$ cat src/rtl/alu_pkg.sv
// alu_pkg: opcodes, FSM states and op-class helpers shared by the multi-cycle ALU.
package alu_pkg;

    localparam logic [4:0] ALU_ADD   = 5'b00000;
    localparam logic [4:0] ALU_SUB   = 5'b00001;
    localparam logic [4:0] ALU_AND   = 5'b00010;
    localparam logic [4:0] ALU_OR    = 5'b00011;
    localparam logic [4:0] ALU_XOR   = 5'b00100;
    localparam logic [4:0] ALU_SLL   = 5'b00101;
    localparam logic [4:0] ALU_SRL   = 5'b00110;
    localparam logic [4:0] ALU_NOR   = 5'b00111;
    localparam logic [4:0] ALU_LT    = 5'b01000;
    localparam logic [4:0] ALU_LE    = 5'b01001;
    localparam logic [4:0] ALU_NE    = 5'b01010;
    localparam logic [4:0] ALU_EQ    = 5'b01011;
    localparam logic [4:0] ALU_GT    = 5'b01100;
    localparam logic [4:0] ALU_GE    = 5'b01101;
    localparam logic [4:0] ALU_SRA   = 5'b01110;
    localparam logic [4:0] ALU_MUL   = 5'b10000;
    localparam logic [4:0] ALU_MULHU = 5'b10001;
    localparam logic [4:0] ALU_DIVU  = 5'b10010;
    localparam logic [4:0] ALU_REMU  = 5'b10011;

    typedef enum logic [1:0] {S_IDLE, S_BUSY, S_DONE} state_e;

    function automatic logic is_muldiv(input logic [4:0] op);
        return op[4:2] == 3'b100;
    endfunction

    function automatic logic is_cmp(input logic [4:0] op);
        return op inside {ALU_LT, ALU_LE, ALU_NE, ALU_EQ, ALU_GT, ALU_GE};
    endfunction

endpackage

$ cat src/rtl/muldiv_iter.sv
// muldiv_iter: one-bit-per-cycle unsigned shift-add multiplier / restoring divider on a shared accumulator.
module muldiv_iter #(
    parameter int WIDTH = 32
) (
    input  logic             clk,
    input  logic             rst,
    input  logic             start,
    input  logic [1:0]       op,
    input  logic [WIDTH-1:0] a,
    input  logic [WIDTH-1:0] b,
    output logic             done,
    output logic [WIDTH-1:0] result
);
    localparam int CW = $clog2(WIDTH + 1);

    logic [2*WIDTH-1:0] acc_q, acc_d;
    logic [WIDTH-1:0]   b_q;
    logic               div_q, hi_q;
    logic [CW-1:0]      cnt_q;
    logic [WIDTH:0]     sum;
    logic [2*WIDTH:0]   sh;

    // Mul: acc = {partial, multiplier}; div: acc = {remainder, quotient}. A zero divisor
    // always "fits", which naturally yields all-ones quotient and remainder = a.
    always_comb begin
        sum   = {1'b0, acc_q[2*WIDTH-1:WIDTH]} + {1'b0, b_q};
        sh    = {acc_q, 1'b0};
        acc_d = div_q ? ((sh[2*WIDTH:WIDTH] >= {1'b0, b_q})
                         ? {sh[2*WIDTH-1:WIDTH] - b_q, sh[WIDTH-1:1], 1'b1} : sh[2*WIDTH-1:0])
                      : (acc_q[0] ? {sum, acc_q[WIDTH-1:1]} : {1'b0, acc_q[2*WIDTH-1:1]});
    end

    // The final step's result is presented combinationally so the caller can register it
    // on the same edge, giving WIDTH+1 cycles from accept to result.
    assign done   = cnt_q == CW'(1);
    assign result = hi_q ? acc_d[2*WIDTH-1:WIDTH] : acc_d[WIDTH-1:0];

    always_ff @(posedge clk or posedge rst) begin
        if (rst) begin
            acc_q <= '0;
            b_q   <= '0;
            div_q <= 1'b0;
            hi_q  <= 1'b0;
            cnt_q <= '0;
        end else if (start) begin
            acc_q <= {{WIDTH{1'b0}}, a};
            b_q   <= b;
            div_q <= op[1];
            hi_q  <= op[0];
            cnt_q <= CW'(WIDTH);
        end else if (cnt_q != '0) begin
            acc_q <= acc_d;
            cnt_q <= cnt_q - CW'(1);
        end
    end

endmodule

$ cat src/rtl/alu_mc.sv
// alu_mc: multi-cycle ALU with single-cycle ALU/compare ops and iterative mul/div behind valid/ready.
module alu_mc
    import alu_pkg::*;
#(
    parameter int WIDTH         = 32,
    parameter bit ENABLE_MULDIV = 1'b1
) (
    input  logic             clk,
    input  logic             rst,
    input  logic             in_valid,
    output logic             in_ready,
    input  logic [4:0]       in_op,
    input  logic [WIDTH-1:0] in_a,
    input  logic [WIDTH-1:0] in_b,
    output logic             out_valid,
    input  logic             out_ready,
    output logic [WIDTH-1:0] out_result,
    output logic             out_cond,
    output logic             out_zero,
    output logic             out_err,
    output logic             busy
);
    localparam int SHW = $clog2(WIDTH);

    state_e           state_q;
    logic [WIDTH-1:0] result_q, res_d, md_result;
    logic             valid_q, cond_q, err_q, zero_q;
    logic             cond_d, err_d, md_op, md_start, md_done, accept;
    logic [SHW-1:0]   shamt;

    assign shamt    = in_b[SHW-1:0];
    assign in_ready = (state_q == S_IDLE) || (state_q == S_DONE && out_ready);
    assign accept   = in_valid && in_ready;
    assign md_op    = ENABLE_MULDIV && is_muldiv(in_op);
    assign md_start = accept && md_op;

    assign out_valid  = valid_q;
    assign out_result = result_q;
    assign out_cond   = cond_q;
    assign out_zero   = zero_q;
    assign out_err    = err_q;
    assign busy       = state_q == S_BUSY;

    always_comb begin
        res_d  = '0;
        cond_d = 1'b0;
        err_d  = 1'b0;
        case (in_op)
            ALU_ADD: res_d = in_a + in_b;
            ALU_SUB: res_d = in_a - in_b;
            ALU_AND: res_d = in_a & in_b;
            ALU_OR:  res_d = in_a | in_b;
            ALU_XOR: res_d = in_a ^ in_b;
            ALU_SLL: res_d = in_a << shamt;
            ALU_SRL: res_d = in_a >> shamt;
            ALU_NOR: res_d = ~(in_a | in_b);
            ALU_SRA: res_d = $signed(in_a) >>> shamt;
            ALU_LT:  cond_d = in_a < in_b;
            ALU_LE:  cond_d = in_a <= in_b;
            ALU_NE:  cond_d = in_a != in_b;
            ALU_EQ:  cond_d = in_a == in_b;
            ALU_GT:  cond_d = in_a > in_b;
            ALU_GE:  cond_d = in_a >= in_b;
            default: err_d = 1'b1;
        endcase
        if (is_cmp(in_op)) res_d = {{(WIDTH-1){1'b0}}, cond_d};
    end

    if (ENABLE_MULDIV) begin : g_md
        muldiv_iter #(.WIDTH(WIDTH)) u_md (
            .clk    (clk),
            .rst    (rst),
            .start  (md_start),
            .op     (in_op[1:0]),
            .a      (in_a),
            .b      (in_b),
            .done   (md_done),
            .result (md_result)
        );
    end else begin : g_no_md
        assign md_done   = 1'b0;
        assign md_result = '0;
    end

    always_ff @(posedge clk or posedge rst) begin
        if (rst) begin
            state_q  <= S_IDLE;
            valid_q  <= 1'b0;
            result_q <= '0;
            cond_q   <= 1'b0;
            err_q    <= 1'b0;
            zero_q   <= 1'b1;
        end else if (accept && !md_op) begin
            state_q  <= S_DONE;
            valid_q  <= 1'b1;
            result_q <= res_d;
            cond_q   <= cond_d;
            err_q    <= err_d;
            zero_q   <= res_d == '0;
        end else if (accept) begin
            state_q  <= S_BUSY;
            valid_q  <= 1'b0;
        end else if (state_q == S_BUSY && md_done) begin
            state_q  <= S_DONE;
            valid_q  <= 1'b1;
            result_q <= md_result;
            cond_q   <= 1'b0;
            err_q    <= 1'b0;
            zero_q   <= md_result == '0;
        end else if (state_q == S_DONE && out_ready) begin
            state_q  <= S_IDLE;
            valid_q  <= 1'b0;
        end
    end

endmodule

$ cat config.mk
export PLATFORM = ihp-sg13g2
export DESIGN_NAME = alu_mc
export DESIGN_NICKNAME = d
export VERILOG_FILES = /design/src/rtl/alu_pkg.sv /design/src/rtl/muldiv_iter.sv /design/src/rtl/alu_mc.sv
export SDC_FILE = /design/constraint.sdc
export NUM_CORES = 1
export LEC_CHECK = 0
export BUFFER_PORTS_ARGS = -buffer_cell sg13g2_buf_4
export CORE_MARGIN = 22
export CORE_UTILIZATION = 30
export DETAILED_ROUTE_END_ITERATION = 16
export PLACE_DENSITY = 0.53
export SLEW_MARGIN = 20
export SYNTH_ARGS = -nofsm -noshare
export SYNTH_HDL_FRONTEND = slang
export SYNTH_SLANG_ARGS = --single-unit
$ cat constraint.sdc
create_clock -name clk -period 4 [get_ports clk]
set_input_delay 0.4 -clock clk [delete_from_list [all_inputs] [get_ports clk]]
set_output_delay 0.4 -clock clk [all_outputs]
set_load 0.005 [all_outputs]
$ cat ihp-sg13g2_excerpts/config.mk
# Excerpt of ihp-sg13g2/config.mk
# A value set with ?= is a default, which the design's own settings replace.
export DONT_USE_CELLS += \
sg13g2_lgcp_1 \
sg13g2_sighold \
sg13g2_slgcp_1 \
sg13g2_dfrbp_2
export IO_PLACER_V ?= Metal2
export IO_PLACER_H ?= Metal3
export MIN_ROUTING_LAYER    ?= Metal2
export MAX_ROUTING_LAYER    ?= Metal5
$ cat ihp-sg13g2_excerpts/tech.lef
# Excerpt of ihp-sg13g2/lef/sg13g2_tech.lef
LAYER Metal2
  TYPE ROUTING ;
  DIRECTION VERTICAL ;
  PITCH 0.48 ;
  WIDTH 0.20 ;
END Metal2
LAYER Metal3
  TYPE ROUTING ;
  DIRECTION HORIZONTAL ;
  PITCH 0.42 ;
  WIDTH 0.20 ;
END Metal3
LAYER Metal4
  TYPE ROUTING ;
  DIRECTION VERTICAL ;
  PITCH 0.48 ;
  WIDTH 0.20 ;
END Metal4
LAYER Metal5
  TYPE ROUTING ;
  DIRECTION HORIZONTAL ;
  PITCH 0.42 ;
  WIDTH 0.20 ;
END Metal5
# Excerpt of ihp-sg13g2/lef/sg13g2_stdcell.lef
SITE CoreSite
  CLASS CORE ;
  SIZE 0.48 BY 3.78 ;
END CoreSite
$ cat ihp-sg13g2_excerpts/setRC.tcl
# Excerpt of ihp-sg13g2/setRC.tcl
# kohm/um and pF/um, for estimates until the routed wires are extracted.
set_layer_rc -layer Metal2 -resistance 2.53519E-03 -capacitance 1.69121E-04
set_layer_rc -layer Metal3 -resistance 1.54329E-03 -capacitance 1.82832E-04
set_layer_rc -layer Metal4 -resistance 6.31424E-04 -capacitance 1.66454E-04
set_layer_rc -layer Metal5 -resistance 6.84051E-04 -capacitance 8.57431E-05
set_wire_rc -signal -resistance 2.07259E-03 -capacitance 1.73072E-04
set_wire_rc -clock -resistance 2.48603E-03 -capacitance 1.44812E-04
$ cat ihp-sg13g2_excerpts/cells.lib
/* An excerpt, not the whole library; the values are those that the flow read. Cells: for some kinds
   of gate, the type with the most instances after synthesis of the first run. It also covers part
   of the worst setup path after synthesis of the first run. Some of that path's arcs have their
   delay table, with only the index points near the path's slews and loads. Of an arc's conditions,
   only those that set its delay on the path are kept. Everything else is left out. */
/* ihp-sg13g2/lib/sg13g2_stdcell_typ_1p20V_25C.lib */
library (sg13g2_stdcell_typ_1p20V_25C) {
  delay_model : table_lookup;
  capacitive_load_unit (1,pf);
  leakage_power_unit : "1pW";
  time_unit : "1ns";
  voltage_unit : "1V";
  nom_temperature : 25;
  nom_voltage : 1.2;
  operating_conditions (sg13g2_stdcell_typ_1p20V_25C) {
    process : 1;
    temperature : 25;
    voltage : 1.2;
  }
  lu_table_template (TIMING_DELAY_7x7ds1) {
    variable_1 : input_net_transition;
    variable_2 : total_output_net_capacitance;
  }
  cell (sg13g2_a221oi_1) {
    area : 14.5152;
    pin (Y) {
      direction : "output";
      function : "!((A1*A2)+(B1*B2)+C1)";
      max_capacitance : 0.3;
      timing () {
        related_pin : "B2";
        timing_sense : negative_unate;
        timing_type : combinational;
        when : "(A1 * !A2 * B1 * !C1)";
        cell_fall (TIMING_DELAY_7x7ds1) {
          index_1 ("0.0186, 0.0966, 0.174");
          index_2 ("0.001, 0.0234");
          values ( \
            "0.0498867, 0.144557", \
            "0.0800068, 0.18212", \
            "0.100425, 0.214726" \
          );
        }
      }
    }
    pin (A1) {
      direction : "input";
      capacitance : 0.00296655;
    }
    pin (A2) {
      direction : "input";
      capacitance : 0.00300247;
    }
    pin (B1) {
      direction : "input";
      capacitance : 0.00292453;
    }
    pin (B2) {
      direction : "input";
      capacitance : 0.00302059;
    }
    pin (C1) {
      direction : "input";
      capacitance : 0.0028559;
    }
  }
  cell (sg13g2_buf_1) {
    area : 7.2576;
    cell_leakage_power : 110.317;
    pin (X) {
      direction : "output";
      function : "A";
      max_capacitance : 0.3;
    }
    pin (A) {
      direction : "input";
      capacitance : 0.00226339;
    }
  }
  cell (sg13g2_buf_8) {
    area : 23.5872;
    pin (X) {
      direction : "output";
      function : "A";
      max_capacitance : 2.4;
      timing () {
        related_pin : "A";
        timing_sense : positive_unate;
        timing_type : combinational;
        cell_rise (TIMING_DELAY_7x7ds1) {
          index_1 ("0.0186, 0.0966");
          index_2 ("0.001, 0.1872");
          values ( \
            "0.0558704, 0.128711", \
            "0.0936785, 0.167695" \
          );
        }
      }
    }
    pin (A) {
      direction : "input";
      capacitance : 0.00856578;
    }
  }
  cell (sg13g2_mux2_1) {
    area : 18.144;
    pin (X) {
      direction : "output";
      function : "(!S*A0)+(S*A1)";
      max_capacitance : 0.3;
      timing () {
        related_pin : "A1";
        timing_sense : positive_unate;
        timing_type : combinational;
        cell_fall (TIMING_DELAY_7x7ds1) {
          index_1 ("0.0186, 0.0966");
          index_2 ("0.001, 0.0234, 0.039");
          values ( \
            "0.0969935, 0.171768, 0.209285", \
            "0.128675, 0.204437, 0.242149" \
          );
        }
      }
    }
    pin (A0) {
      direction : "input";
      capacitance : 0.00278055;
    }
    pin (A1) {
      direction : "input";
      capacitance : 0.00288461;
    }
    pin (S) {
      direction : "input";
      capacitance : 0.00505031;
    }
  }
  cell (sg13g2_nand2_1) {
    area : 7.2576;
    cell_leakage_power : 81.2456;
    pin (Y) {
      direction : "output";
      function : "!(A*B)";
      max_capacitance : 0.3;
      timing () {
        related_pin : "B";
        timing_sense : negative_unate;
        timing_type : combinational;
        cell_rise (TIMING_DELAY_7x7ds1) {
          index_1 ("0.0186, 0.0966, 0.174");
          index_2 ("0.001, 0.0234");
          values ( \
            "0.0264791, 0.090237", \
            "0.0522366, 0.133473", \
            "0.0659379, 0.1681" \
          );
        }
      }
    }
    pin (A) {
      direction : "input";
      capacitance : 0.00288593;
    }
    pin (B) {
      direction : "input";
      capacitance : 0.00297812;
    }
  }
  cell (sg13g2_nor4_1) {
    area : 10.8864;
    pin (Y) {
      direction : "output";
      function : "!(A+B+C+D)";
      max_capacitance : 0.3;
      timing () {
        related_pin : "C";
        timing_sense : negative_unate;
        timing_type : combinational;
        cell_rise (TIMING_DELAY_7x7ds1) {
          index_1 ("0.0186, 0.0966");
          index_2 ("0.001, 0.0234");
          values ( \
            "0.0976314, 0.364548", \
            "0.121566, 0.390387" \
          );
        }
      }
    }
    pin (A) {
      direction : "input";
      capacitance : 0.00298675;
    }
    pin (B) {
      direction : "input";
      capacitance : 0.003003;
    }
    pin (C) {
      direction : "input";
      capacitance : 0.00297233;
    }
    pin (D) {
      direction : "input";
      capacitance : 0.00283259;
    }
  }
  cell (sg13g2_o21ai_1) {
    area : 9.072;
    cell_leakage_power : 126.64;
    pin (Y) {
      direction : "output";
      function : "!((A1+A2)*B1)";
      max_capacitance : 0.3;
    }
    pin (A1) {
      direction : "input";
      capacitance : 0.00337155;
    }
    pin (A2) {
      direction : "input";
      capacitance : 0.0033406;
    }
    pin (B1) {
      direction : "input";
      capacitance : 0.00320963;
    }
  }
}
The excerpt's cells in the synthesized netlist of the first run
Cells by type
  nand2_1: number 385, area 2794.2 sq um
  o21ai_1: number 348, area 3157.1 sq um
  buf_1: number 336, area 2438.6 sq um
  mux2_1: number 140, area 2540.2 sq um
  a221oi_1: number 78, area 1132.2 sq um
  nor4_1: number 41, area 446.3 sq um
  buf_8: number 12, area 283.0 sq um
  types not in the excerpt (33): number 1994, area 26094.8 sq um
  total: number 3334, area 38886.3 sq um

Worst setup path after synthesis of the first run, arc by arc
OpenSTA, ideal clock, no wires.
Start of the path
  kind: input to register
  input arrival: 0.4000 ns
Arc by arc
  buf_8: timing arc A to X, edges rise to rise, slew at the input 0.0000 ns, fanout 3, output load 0.0230 pF, cell delay 0.0554 ns
  buf_16: timing arc A to X, edges rise to rise, slew at the input 0.0242 ns, fanout 10, output load 0.0423 pF, cell delay 0.0668 ns
  buf_2: timing arc A to X, edges rise to rise, slew at the input 0.0247 ns, fanout 10, output load 0.0675 pF, cell delay 0.1583 ns
  buf_1: timing arc A to X, edges rise to rise, slew at the input 0.1460 ns, fanout 10, output load 0.0847 pF, cell delay 0.3340 ns
  mux4_1: timing arc S0 to X, edges rise to fall, slew at the input 0.3514 ns, fanout 2, output load 0.0057 pF, cell delay 0.3176 ns
  mux2_1: timing arc A1 to X, edges fall to fall, slew at the input 0.0530 ns, fanout 2, output load 0.0057 pF, cell delay 0.1268 ns
  nand2_1: timing arc B to Y, edges fall to rise, slew at the input 0.0435 ns, fanout 1, output load 0.0033 pF, cell delay 0.0418 ns
  o21ai_1: timing arc B1 to Y, edges rise to fall, slew at the input 0.0402 ns, fanout 1, output load 0.0032 pF, cell delay 0.0459 ns
  o21ai_1: timing arc A2 to Y, edges fall to rise, slew at the input 0.0511 ns, fanout 1, output load 0.0032 pF, cell delay 0.0861 ns
  a22oi_1: timing arc A2 to Y, edges rise to fall, slew at the input 0.0740 ns, fanout 2, output load 0.0060 pF, cell delay 0.0924 ns
  nor4_1: timing arc B to Y, edges fall to rise, slew at the input 0.0810 ns, fanout 1, output load 0.0031 pF, cell delay 0.1561 ns
  nand3_1: timing arc C to Y, edges rise to fall, slew at the input 0.1190 ns, fanout 1, output load 0.0030 pF, cell delay 0.1004 ns
  nor4_1: timing arc C to Y, edges fall to rise, slew at the input 0.0709 ns, fanout 1, output load 0.0026 pF, cell delay 0.1323 ns
  and4_1: timing arc D to X, edges rise to rise, slew at the input 0.1098 ns, fanout 1, output load 0.0026 pF, cell delay 0.1769 ns
  and4_1: timing arc D to X, edges rise to rise, slew at the input 0.0394 ns, fanout 1, output load 0.0031 pF, cell delay 0.1549 ns
  nand4_1: timing arc B to Y, edges rise to fall, slew at the input 0.0397 ns, fanout 1, output load 0.0023 pF, cell delay 0.0885 ns
  or4_1: timing arc D to X, edges fall to fall, slew at the input 0.0797 ns, fanout 1, output load 0.0023 pF, cell delay 0.1659 ns
  or4_1: timing arc D to X, edges fall to fall, slew at the input 0.0399 ns, fanout 1, output load 0.0057 pF, cell delay 0.1661 ns
  nor4_2: timing arc B to Y, edges fall to rise, slew at the input 0.0508 ns, fanout 1, output load 0.0031 pF, cell delay 0.1294 ns
  a221oi_1: timing arc B2 to Y, edges rise to fall, slew at the input 0.0935 ns, fanout 1, output load 0.0014 pF, cell delay 0.0808 ns
At the end point
  data arrival time: 3.0765 ns
  required time: 3.8644 ns
  slack: 0.7878 ns

==> results.md, run 1 <==
* Status: finished with violations
* Failing checks: fanout limit
* Final #Nets at 3567
* Skew-Pair Late Insertion Delay at 0.30 ns
* Post-route setup TNS at 0 ns
* Initial DRC count at 1896
* Number of routed nets with antenna violations at 0
* Grt ovf at 0
* DRC Markers at 0
* Actual slew at the worst max-slew pin at 0.634 ns
* Post-Synthesis Cells at 3334
* Well Taps at 0
* Largest net degree at the start of global routing at 17
* Synthesis-stage register bit count at 141
* Sequential area share after synthesis at 0.178
* Layout area overhead at 8.92%
* First drt pass iteration count at 5
* Area of the core at 0.129 mm^2
* Placed cell areas at 0.0400 mm^2
* Filler cells at 8853
* Post-synth top cells: nand2_1, o21ai_1, buf_1
* First-pass GRT wire length at 186 mm
* Final Cycle Share at 0.927
* Post-route cell area at 0.0424 mm^2
* Initial antenna violation count at 0
* Share of cells above drive strength 1 at 0.0591
* I/O pins at 111
* Die area at 0.163 mm^2
* Worst-path clk slew at 0.02 ns
* Critical path class: reg2reg
* Number of distinct library cells after synthesis at 40
* Required time of the critical path at 4.16 ns
* Slew headroom at 0.747
* CTS sink cnt at 141
* Hold Buf Count CTS at 0
* Clock Tree Buf Depth at 3
* Port Buffers at 110
* # setup viols final at 0
* Synth warnings at 1
* LEAKAGE at 5.59 uW
* Root Driver: buf_16
* Syn Area/Cell at 11.7 um^2
* Syn nets at 3407
* Cts bufs inserted at 49
* Slew Viols, Final at 0
* MaxCap Viol Count at 0
* Routed wire per std cell at 36.9 um
* Maximum VDD drop at 0.0155 V
* Initial Util at 0.301
* PwrDens at 325 mW/mm^2
* GRT Overall Usage at 0.0994
* Main area contributors after synthesis: dfrbpq_1, o21ai_1, nand2_1
* Mapped Area at 0.0389 mm^2
* Share of the synthesized area in the top cell type at 0.178
* Setup Skew at 0.0130 ns
* Number of global-route vias before repair at 24132
* Dpl cells at 3439
* FMAX at 0.270 GHz
* Main synth FF type: dfrbpq_1
* Hold Path Class: in2reg
* Final WL at 129 mm
* Crit path launch type: flip-flop
* Cell accounting for the most synthesized area: dfrbpq_1
* CTS tree: built
* Die Span X at 404 um
* Count leader, synth: nand2_1
* Std-Cell Rows at 95
* Register area at 0.00691 mm^2
* Post-layout min period at 3.71 ns
* Die Span Y at 404 um
* Multi-input logic area at 0.0277 mm^2
* Final core occ at 0.328
* Routed vias at 24857
* Pins over their fanout limit at 1
* Post-DP HPWL at 109 mm
* Diode count at 0
* Final Wtd Congestion at 0.544
* Vias/cell at 7.09
* Worst Path Arrival at 3.87 ns
* Crit-path max FO at 7
* Fin. Hold Viols at 0
* Final cell count without fillers at 3505
* CP endpoint kind: flip-flop
* RSZ-0062 raised after global routing: no
* H-tree depth at 5
power by group:
part / internal [uW] / switching (uW)
logic: 3180 / 4640
clock network: 1780 / 662
registers: 2940 / 578
sequential cells by signal, indices dropped and copies added (netlist names):
register and flops:
state_q 2, out_err 1, g_md.u_md.cnt_q 6, g_md.u_md.hi_q 1, out_zero 1, g_md.u_md.acc_q 64
out_result 32, out_cond 1, g_md.u_md.div_q 1, g_md.u_md.b_q 32
kinds of logic after synthesis:
family | synth area share
simple gates | 0.316
compound gates | 0.229
buf+inv | 0.110
mux | 0.118
flops | 0.178
xor+xnor | 0.0489
final timing paths:
kind,from,to,slack [ns],depth (start not counted)
setup / recovery,g_md.u_md.b_q[2],out_zero,0.29,20
hold / removal,in_b[24],g_md.u_md.b_q[24],0.29,3
setup reg to reg,g_md.u_md.b_q[2],out_zero,0.29,20
hold reg to reg,out_err,out_err,0.30,2
max in group asynchronous,rst,g_md.u_md.b_q[27],2.60,5
min in group asynchronous,rst,g_md.u_md.acc_q[43],0.55,2
metal layers:
layer	track usage	wire (um)
Metal4	0.00226	6640
Metal2	0.227	60100
Metal3	0.172	61900
Metal5	0.00118	611
timing repair:
action / CTS / global route
resized for setup: 0 / 2
setup buffers: 0 / 4
endpoints found under the setup margin: 0 / 1
cell usage in the layout, fill, tap and decap left out, types with 93 or more instances in the layout:
cell	count
buf_1	412
nand2_1	385
o21ai_1	348
nor2_1	318
a21oi_1	306
dfrbpq_1	141
mux2_1	140
inv_1	132
nand3_1	120
nor3_1	117
buf_4	111
xnor2_1	98
nand2b_1	97
a22oi_1	93
through the flow:
stage / setup slack (ns) / power [uW] / hold WS, ns
4_1_cts: 0.205 / 13700 / 0.270
6_report: 0.292 / 13800 / 0.291
3_3_place_gp: 0.206 / 11200 / 0.292
3_5_place_dp: 0.196 / 11200 / 0.302
2_1_floorplan: 0.788 / 9090 / 0.270
5_1_grt: 0.0232 / 14700 / 0.258
critical path, cell delays in order (launching register included):
cell	delay, ns
dfrbpq_1	0.26
nor2b_1	0.18
o21ai_1	0.10
o21ai_1	0.21
a21oi_2	0.16
o21ai_1	0.15
a21o_1	0.21
a21oi_1	0.11
o21ai_1	0.21
nand4_1	0.19
a21oi_1	0.15
buf_2	0.18
buf_1	0.13
nor2_1	0.08
a221oi_1	0.27
and4_1	0.23
and4_1	0.16
nand4_1	0.13
buf_1	0.15
nor4_1	0.22
a221oi_1	0.08
layout make-up:
cell class	instances	area share
repair buffers	541	0.112
flip-flops and latches	141	0.163
inverters	122	0.0158
clock buffers	49	0.0525
clock inverters	13	0.00167
multi-input cells	2639	0.654
Note: power is estimated with default switching activity, not from simulation.
==> inputs of run 2 (changes only) <==
--- a/config.mk
+++ b/config.mk
@@ -9,7 +9,7 @@
 export CORE_MARGIN = 22
 export CORE_UTILIZATION = 30
 export DETAILED_ROUTE_END_ITERATION = 16
-export PLACE_DENSITY = 0.53
+export PLACE_DENSITY = 0.44
 export SLEW_MARGIN = 20
 export SYNTH_ARGS = -nofsm -noshare
 export SYNTH_HDL_FRONTEND = slang
==> results.md, run 2 (synthesis gave the netlist of run 1 again) <==
* DRC Markers at 0
* Area of the core at 0.129 mm^2
* Setup ws final at 0.268 ns
* Post-route cell area at 0.0425 mm^2
* Crit-path cells: nand2_1 -> o21ai_1 -> a22oi_1 -> nand3_1 -> nand3_1 -> o21ai_1 -> nand3_1 -> a21oi_1 -> o21ai_1 -> and3_1 -> or4_1 -> a221oi_1 -> and4_1 -> and4_1 -> nand4_1 -> nor4_2 -> a221oi_1
* Required time of the critical path at 4.16 ns
* Post-route setup TNS at 0 ns
* Root Driver: buf_16
* Well Taps at 0
* Layout area overhead at 9.20%
* Flop pwr share at 0.251
* First drt pass iteration count at 5
* Max reg flops at 64
* Critical path class: reg2reg
* Combinational share of power at 0.575
* Biggest register: g_md.u_md.acc_q
* Commonest non-fill, non-tap cells in the layout: buf_1, nand2_1, o21ai_1, nor2_1, a21oi_1
* Number of global-route vias before repair at 24733
* Fin. Hold Viols at 0
* Actual slew at the worst max-slew pin at 0.557 ns
* Status: finished with violations
* PwrDens at 332 mW/mm^2
* Port Buffers at 110
* Die Span Y at 404 um
* Final Wtd Congestion at 0.558
* Register area at 0.00691 mm^2
* Worst path slowest cell: a221oi_1
* Post-layout min period at 3.73 ns
* MaxCap Viol Count at 0
* LEAKAGE at 5.56 uW
* Die Span X at 404 um
* Routed wire per std cell at 39.9 um
* Max incr delay on CP at 0.32 ns
* CP endpoint kind: flip-flop
* Largest net degree at the start of global routing at 17
* NetSw at 6130 uW
* Place WS at -0.135 ns
* Vias/cell at 7.29
* CTS sink cnt at 141
* First-pass GRT wire length at 200 mm
* Post-DP HPWL at 119 mm
* Initial DRC count at 2113
* Switching share of power at 0.435
* Final #Nets at 3577
* Number of routed nets with antenna violations at 0
* Pins over their fanout limit at 1
* Crit path launch type: flip-flop
* CTS tree: built
* Final Cycle Share at 0.933
* Leading cell type in the layout, fill and taps excluded: buf_1
* Final WL at 140 mm
* Multi-input logic area at 0.0277 mm^2
* Grt ovf at 0
* Failing checks: fanout limit
* Routed vias at 25621
* Initial Util at 0.301
* Clock Tree Buf Depth at 3
* Clock power frac at 0.175
* Initial antenna violation count at 0
* GRT Overall Usage at 0.108
* H-tree depth at 5
* Share of cells above drive strength 1 at 0.0597
* Diode count at 0
* Skew-Pair Late Insertion Delay at 0.30 ns
* Slew Viols, Final at 0
* Crit-path max FO at 7
* Family with the most delay on the worst path: simple AND/OR/NAND/NOR gates
* Slew headroom at 0.778
* Critical path buffer and inverter count at 0
* I/O pins at 111
* FMAX at 0.268 GHz
* Hold Path Class: in2reg
* Setup Skew at 0.0113 ns
* Worst Path Arrival at 3.90 ns
* Internal power at 7950 uW
* Worst-path clk slew at 0.02 ns
* Die area at 0.163 mm^2
* Placed cell areas at 0.0400 mm^2
* Cts bufs inserted at 49
* Final cell count without fillers at 3515
* Dpl cells at 3440
* Hold Buf Count CTS at 0
* RSZ-0062 raised after global routing: no
* Hold Worst Slack at 0.297 ns
* Filler cells at 8893
* # setup viols final at 0
* Maximum VDD drop at 0.00976 V
* Std-Cell Rows at 95
run 2: cell types whose count changed in the layout (fill, tap and decap cells not counted), sizes merged:
cell,previous run,this run
buf,590,600
run 2: per-layer routing:
| layer | vias up | wire length, um | track usage |
|---|---|---|---|
| Metal5 | - | 162 | 0 |
| Metal4 | 16 | 8670 | 0.00205 |
| Metal3 | 1234 | 65900 | 0.182 |
| Metal2 | 12277 | 65400 | 0.255 |
| Metal1 | 12094 | - | - |
run 2: power by group through the flow:
stage,clock network [uW],registers [uW],logic [uW]
after floorplan,0,3100,5980
after global placement,0,3540,7860
after detailed placement,0,3540,7880
after CTS,2460,3530,7950
after global routing,2530,3610,8890
final,2460,3530,8100
run 2: area by class of cell:
cell class | instances | share of cell area
clock buffer | 49 | 0.0523
inverter | 122 | 0.0158
multi-input combinational | 2639 | 0.653
clock inverter | 13 | 0.00167
timing repair buffer | 551 | 0.115
sequential | 141 | 0.163
run 2: final timing paths:
kind	start	slack [ns]	depth (start not counted)	end
min in group asynchronous	rst	0.48	2	g_md.u_md.acc_q[4]
worst min register to register	g_md.u_md.cnt_q[5]	0.33	2	g_md.u_md.cnt_q[4]
worst max-delay path	g_md.u_md.acc_q[32]	0.27	17	out_zero
worst max register to register	g_md.u_md.acc_q[32]	0.27	17	out_zero
worst min-delay path	in_b[27]	0.30	3	g_md.u_md.b_q[27]
max in group asynchronous	rst	2.54	6	g_md.u_md.acc_q[56]
run 2: what timing repair did:
action,4_1_cts,5_1_grt
resized for setup,3,2
hold endpoints to repair,0,0
setup buffers,0,13
pin swaps,0,8
setup endpoints to repair,1,1
run 2: metrics by stage:
stage	utilization	power [uW]
finish	0.329	14100
floorplan	-	9090
CTS	0.328	13900
global route	0.329	15000
global placement	0.310	11400
detailed placement	0.310	11400
run 2: tightest hold or removal path, cell delays in order:
cell and delay [ns]:
buf_4 0.07, nand2_1 0.04, o21ai_1 0.04
==> inputs of run 3 (changes only) <==
--- a/config.mk
+++ b/config.mk
@@ -6,6 +6,7 @@
 export NUM_CORES = 1
 export LEC_CHECK = 0
 export BUFFER_PORTS_ARGS = -buffer_cell sg13g2_buf_4
+export CAP_MARGIN = 10
 export CORE_MARGIN = 22
 export CORE_UTILIZATION = 30
 export DETAILED_ROUTE_END_ITERATION = 16
@@ -13,4 +14,5 @@
 export SLEW_MARGIN = 20
 export SYNTH_ARGS = -nofsm -noshare
 export SYNTH_HDL_FRONTEND = slang
+export SYNTH_HIERARCHICAL = 1
 export SYNTH_SLANG_ARGS = --single-unit
==> results.md, run 3 <==
* Crit path launch type: flip-flop
* Actual slew at the worst max-slew pin at 0.818 ns
* Die Span Y at 406 um
* Clock Tree Buf Depth at 3
* Pins over their fanout limit at 1
* Syn Area/Cell at 12.0 um^2
* Share of cells above drive strength 1 at 0.0573
* Maximum VDD drop at 0.00998 V
* Die area at 0.165 mm^2
* Critical path buffer and inverter count at 2
* MaxCap Viol Count at 0
* Slew Viols, Final at 0
* Diode count at 0
* Post-Synthesis Cells at 3277
* H-tree depth at 5
* I/O pins at 111
* Hold Path Class: in2reg
* Setup Skew at 0.0106 ns
* Crit-path max FO at 7
* CTS sink cnt at 141
* Number of global-route vias before repair at 24393
* Cell accounting for the most synthesized area: dfrbpq_1
* # setup viols final at 0
* Crit-path cells: a22oi_1 -> o21ai_1 -> a22oi_1 -> nor3_2 -> o21ai_1 -> o21ai_1 -> a221oi_1 -> buf_1 -> nand3b_1 -> and4_1 -> a22oi_1 -> nor4_1 -> mux2_1 -> nor4_2 -> a21oi_1 -> nor4_1 -> buf_1 -> nand4_1 -> or3_1 -> o21ai_1 -> a22oi_1
* Final Cycle Share at 0.924
* Post-route setup TNS at 0 ns
* Area of the core at 0.130 mm^2
* Worst Path Arrival at 3.86 ns
* Std-Cell Rows at 95
* Grt ovf at 0
* Initial antenna violation count at 0
* Cts bufs inserted at 49
* Well Taps at 0
* Leading cell type in the layout, fill and taps excluded: o21ai_1
* Status: finished with violations
* Routed wire per std cell at 40.2 um
* Final Wtd Congestion at 0.566
* Share of the synthesized area in the top cell type at 0.176
* Mapped Area at 0.0394 mm^2
* First drt pass iteration count at 5
* Initial Util at 0.303
* Port Buffers at 110
* Multi-input logic area at 0.0282 mm^2
* Commonest non-fill, non-tap cells in the layout: o21ai_1, nand2_1, buf_1, nor2_1, mux2_1
* Critical path class: reg2reg
* Routed vias at 25179
* Hold Buf Count CTS at 0
* PwrDens at 313 mW/mm^2
* Worst path slowest cell: and4_1
* Count leader, synth: o21ai_1
* Filler cells at 8913
* GRT Overall Usage at 0.105
* Initial DRC count at 2149
* Main area contributors after synthesis: dfrbpq_1, mux2_1, o21ai_1
* Number of distinct library cells after synthesis at 36
* Layout area overhead at 8.10%
* Post-layout min period at 3.70 ns
* RSZ-0062 raised after global routing: no
* LEAKAGE at 5.63 uW
* Max reg flops at 64
* Slew headroom at 0.674
* Final #Nets at 3481
* Post-synth top cells: o21ai_1, nand2_1, nor2_1
* Family with the most delay on the worst path: compound AO/OA/AOI/OAI gates
* Hold Worst Slack at 0.288 ns
* Fin. Hold Viols at 0
* Vias/cell at 7.36
* Skew-Pair Late Insertion Delay at 0.30 ns
* FMAX at 0.270 GHz
* DRC Markers at 0
* Worst-path clk slew at 0.02 ns
* Post-DP HPWL at 117 mm
* First-pass GRT wire length at 196 mm
* Failing checks: fanout limit
* Synthesis-stage register bit count at 141
* Register area at 0.00691 mm^2
* Main synth FF type: dfrbpq_1
* Synth warnings at 4
* Root Driver: buf_16
* CP endpoint kind: flip-flop
* CTS tree: built
* Largest net degree at the start of global routing at 17
* Die Span X at 406 um
* Final WL at 137 mm
* Sequential area share after synthesis at 0.176
* Biggest register: g_md.u_md/acc_q
* Max incr delay on CP at 0.25 ns
* Syn nets at 3350
* Number of routed nets with antenna violations at 0
* Required time of the critical path at 4.16 ns
[run 3: cell count changes after synthesis, sizes merged, moves of 14 or more]
cell    change
o21ai      +17
nand3b     +16
nand2b     -14
nand2      -23
and2       -16
a21oi      -85
nor3       -25
nor4       +21
mux2       +86
xor2       +18
buf        -21
nor2       -40
[run 3: report_power, final]
part | internal [uW] | total, uW | switching (uW)
clock | 1780 | 2440 | 652
combinational | 3110 | 7360 | 4250
sequential | 2950 | 3530 | 576
total | 7850 | 13300 | 5480
[run 3: worst paths after layout]
path                                    start             endpoint  slack, ns  cells past startpoint
hold reg to reg            g_md.u_md/cnt_q[0]   g_md.u_md/cnt_q[0]       0.29                      1
max in group asynchronous                 rst  g_md.u_md/acc_q[38]       2.46                      6
hold / removal                        in_a[6]   g_md.u_md/acc_q[6]       0.29                      3
min in group asynchronous                 rst       out_result[29]       0.46                      2
setup / recovery             g_md.u_md/b_q[1]             out_zero       0.30                     21
setup reg to reg             g_md.u_md/b_q[1]             out_zero       0.30                     21
[run 3: timing repair]
action	4_1_cts	5_1_grt
setup endpoints to repair	0	1
setup buffers	0	6
endpoints found under the hold margin	0	0
resized for setup	0	2
[run 3: final cells by class]
| class | instances | share of cell area |
|---|---|---|
| flip-flops and latches | 141 | 0.162 |
| multi-input cells | 2601 | 0.664 |
| clock inverters | 13 | 0.00166 |
| clock buffers | 49 | 0.0522 |
| repair buffers | 491 | 0.104 |
| inverters | 124 | 0.0160 |
[run 3: per-stage QoR]
| step | power, uW | area, um^2 | util | setup WS [ns] | cells |
|---|---|---|---|---|---|
| floorplan | 8730 | 39400 | - | 1.08 | 3277 |
| global placement | 10700 | 40200 | 0.309 | 0.316 | 3351 |
| detailed placement | 10800 | 40200 | 0.309 | 0.301 | 3351 |
| CTS | 13300 | 42500 | 0.327 | 0.263 | 3413 |
| global route | 14200 | 42500 | 0.327 | 0.00911 | 3419 |
| finish | 13300 | 42500 | 0.327 | 0.303 | 3419 |
[run 3: kinds of logic (layout without fill, tap and decap cells)]
kind of cell / after synthesis / after routing / synth area share
AOI/OAI and AO/OA: 821 / 821 / 0.211
xor gates and xnor gates: 159 / 159 / 0.0586
buffers and inverters: 535 / 677 / 0.107
DFF: 141 / 141 / 0.176
muxes: 269 / 269 / 0.146
and+or+nand+nor: 1352 / 1352 / 0.302
[run 3: layer usage]
layer / wire, um / share of wire / GRT usage / vias to the layer above
Metal4: 9670 / 0.070 / 0.00677 / 40
Metal3: 61700 / 0.45 / 0.169 / 1182
Metal5: 215 / 0.0016 / 0 / -
Metal1: - / - / - / 11886
Metal2: 65800 / 0.48 / 0.253 / 12071
[run 3: worst register-to-register path: stages, from the launching register on]
cell and delay (ns):
dfrbpq_1 0.24, a22oi_1 0.17, o21ai_1 0.10, a22oi_1 0.18, nor3_2 0.10, o21ai_1 0.24, o21ai_1 0.22, a221oi_1 0.18
buf_1 0.17, nand3b_1 0.12, and4_1 0.25, a22oi_1 0.10, nor4_1 0.23, mux2_1 0.22, nor4_2 0.20, a21oi_1 0.14
nor4_1 0.18, buf_1 0.13, nand4_1 0.11, or3_1 0.16, o21ai_1 0.05, a22oi_1 0.07
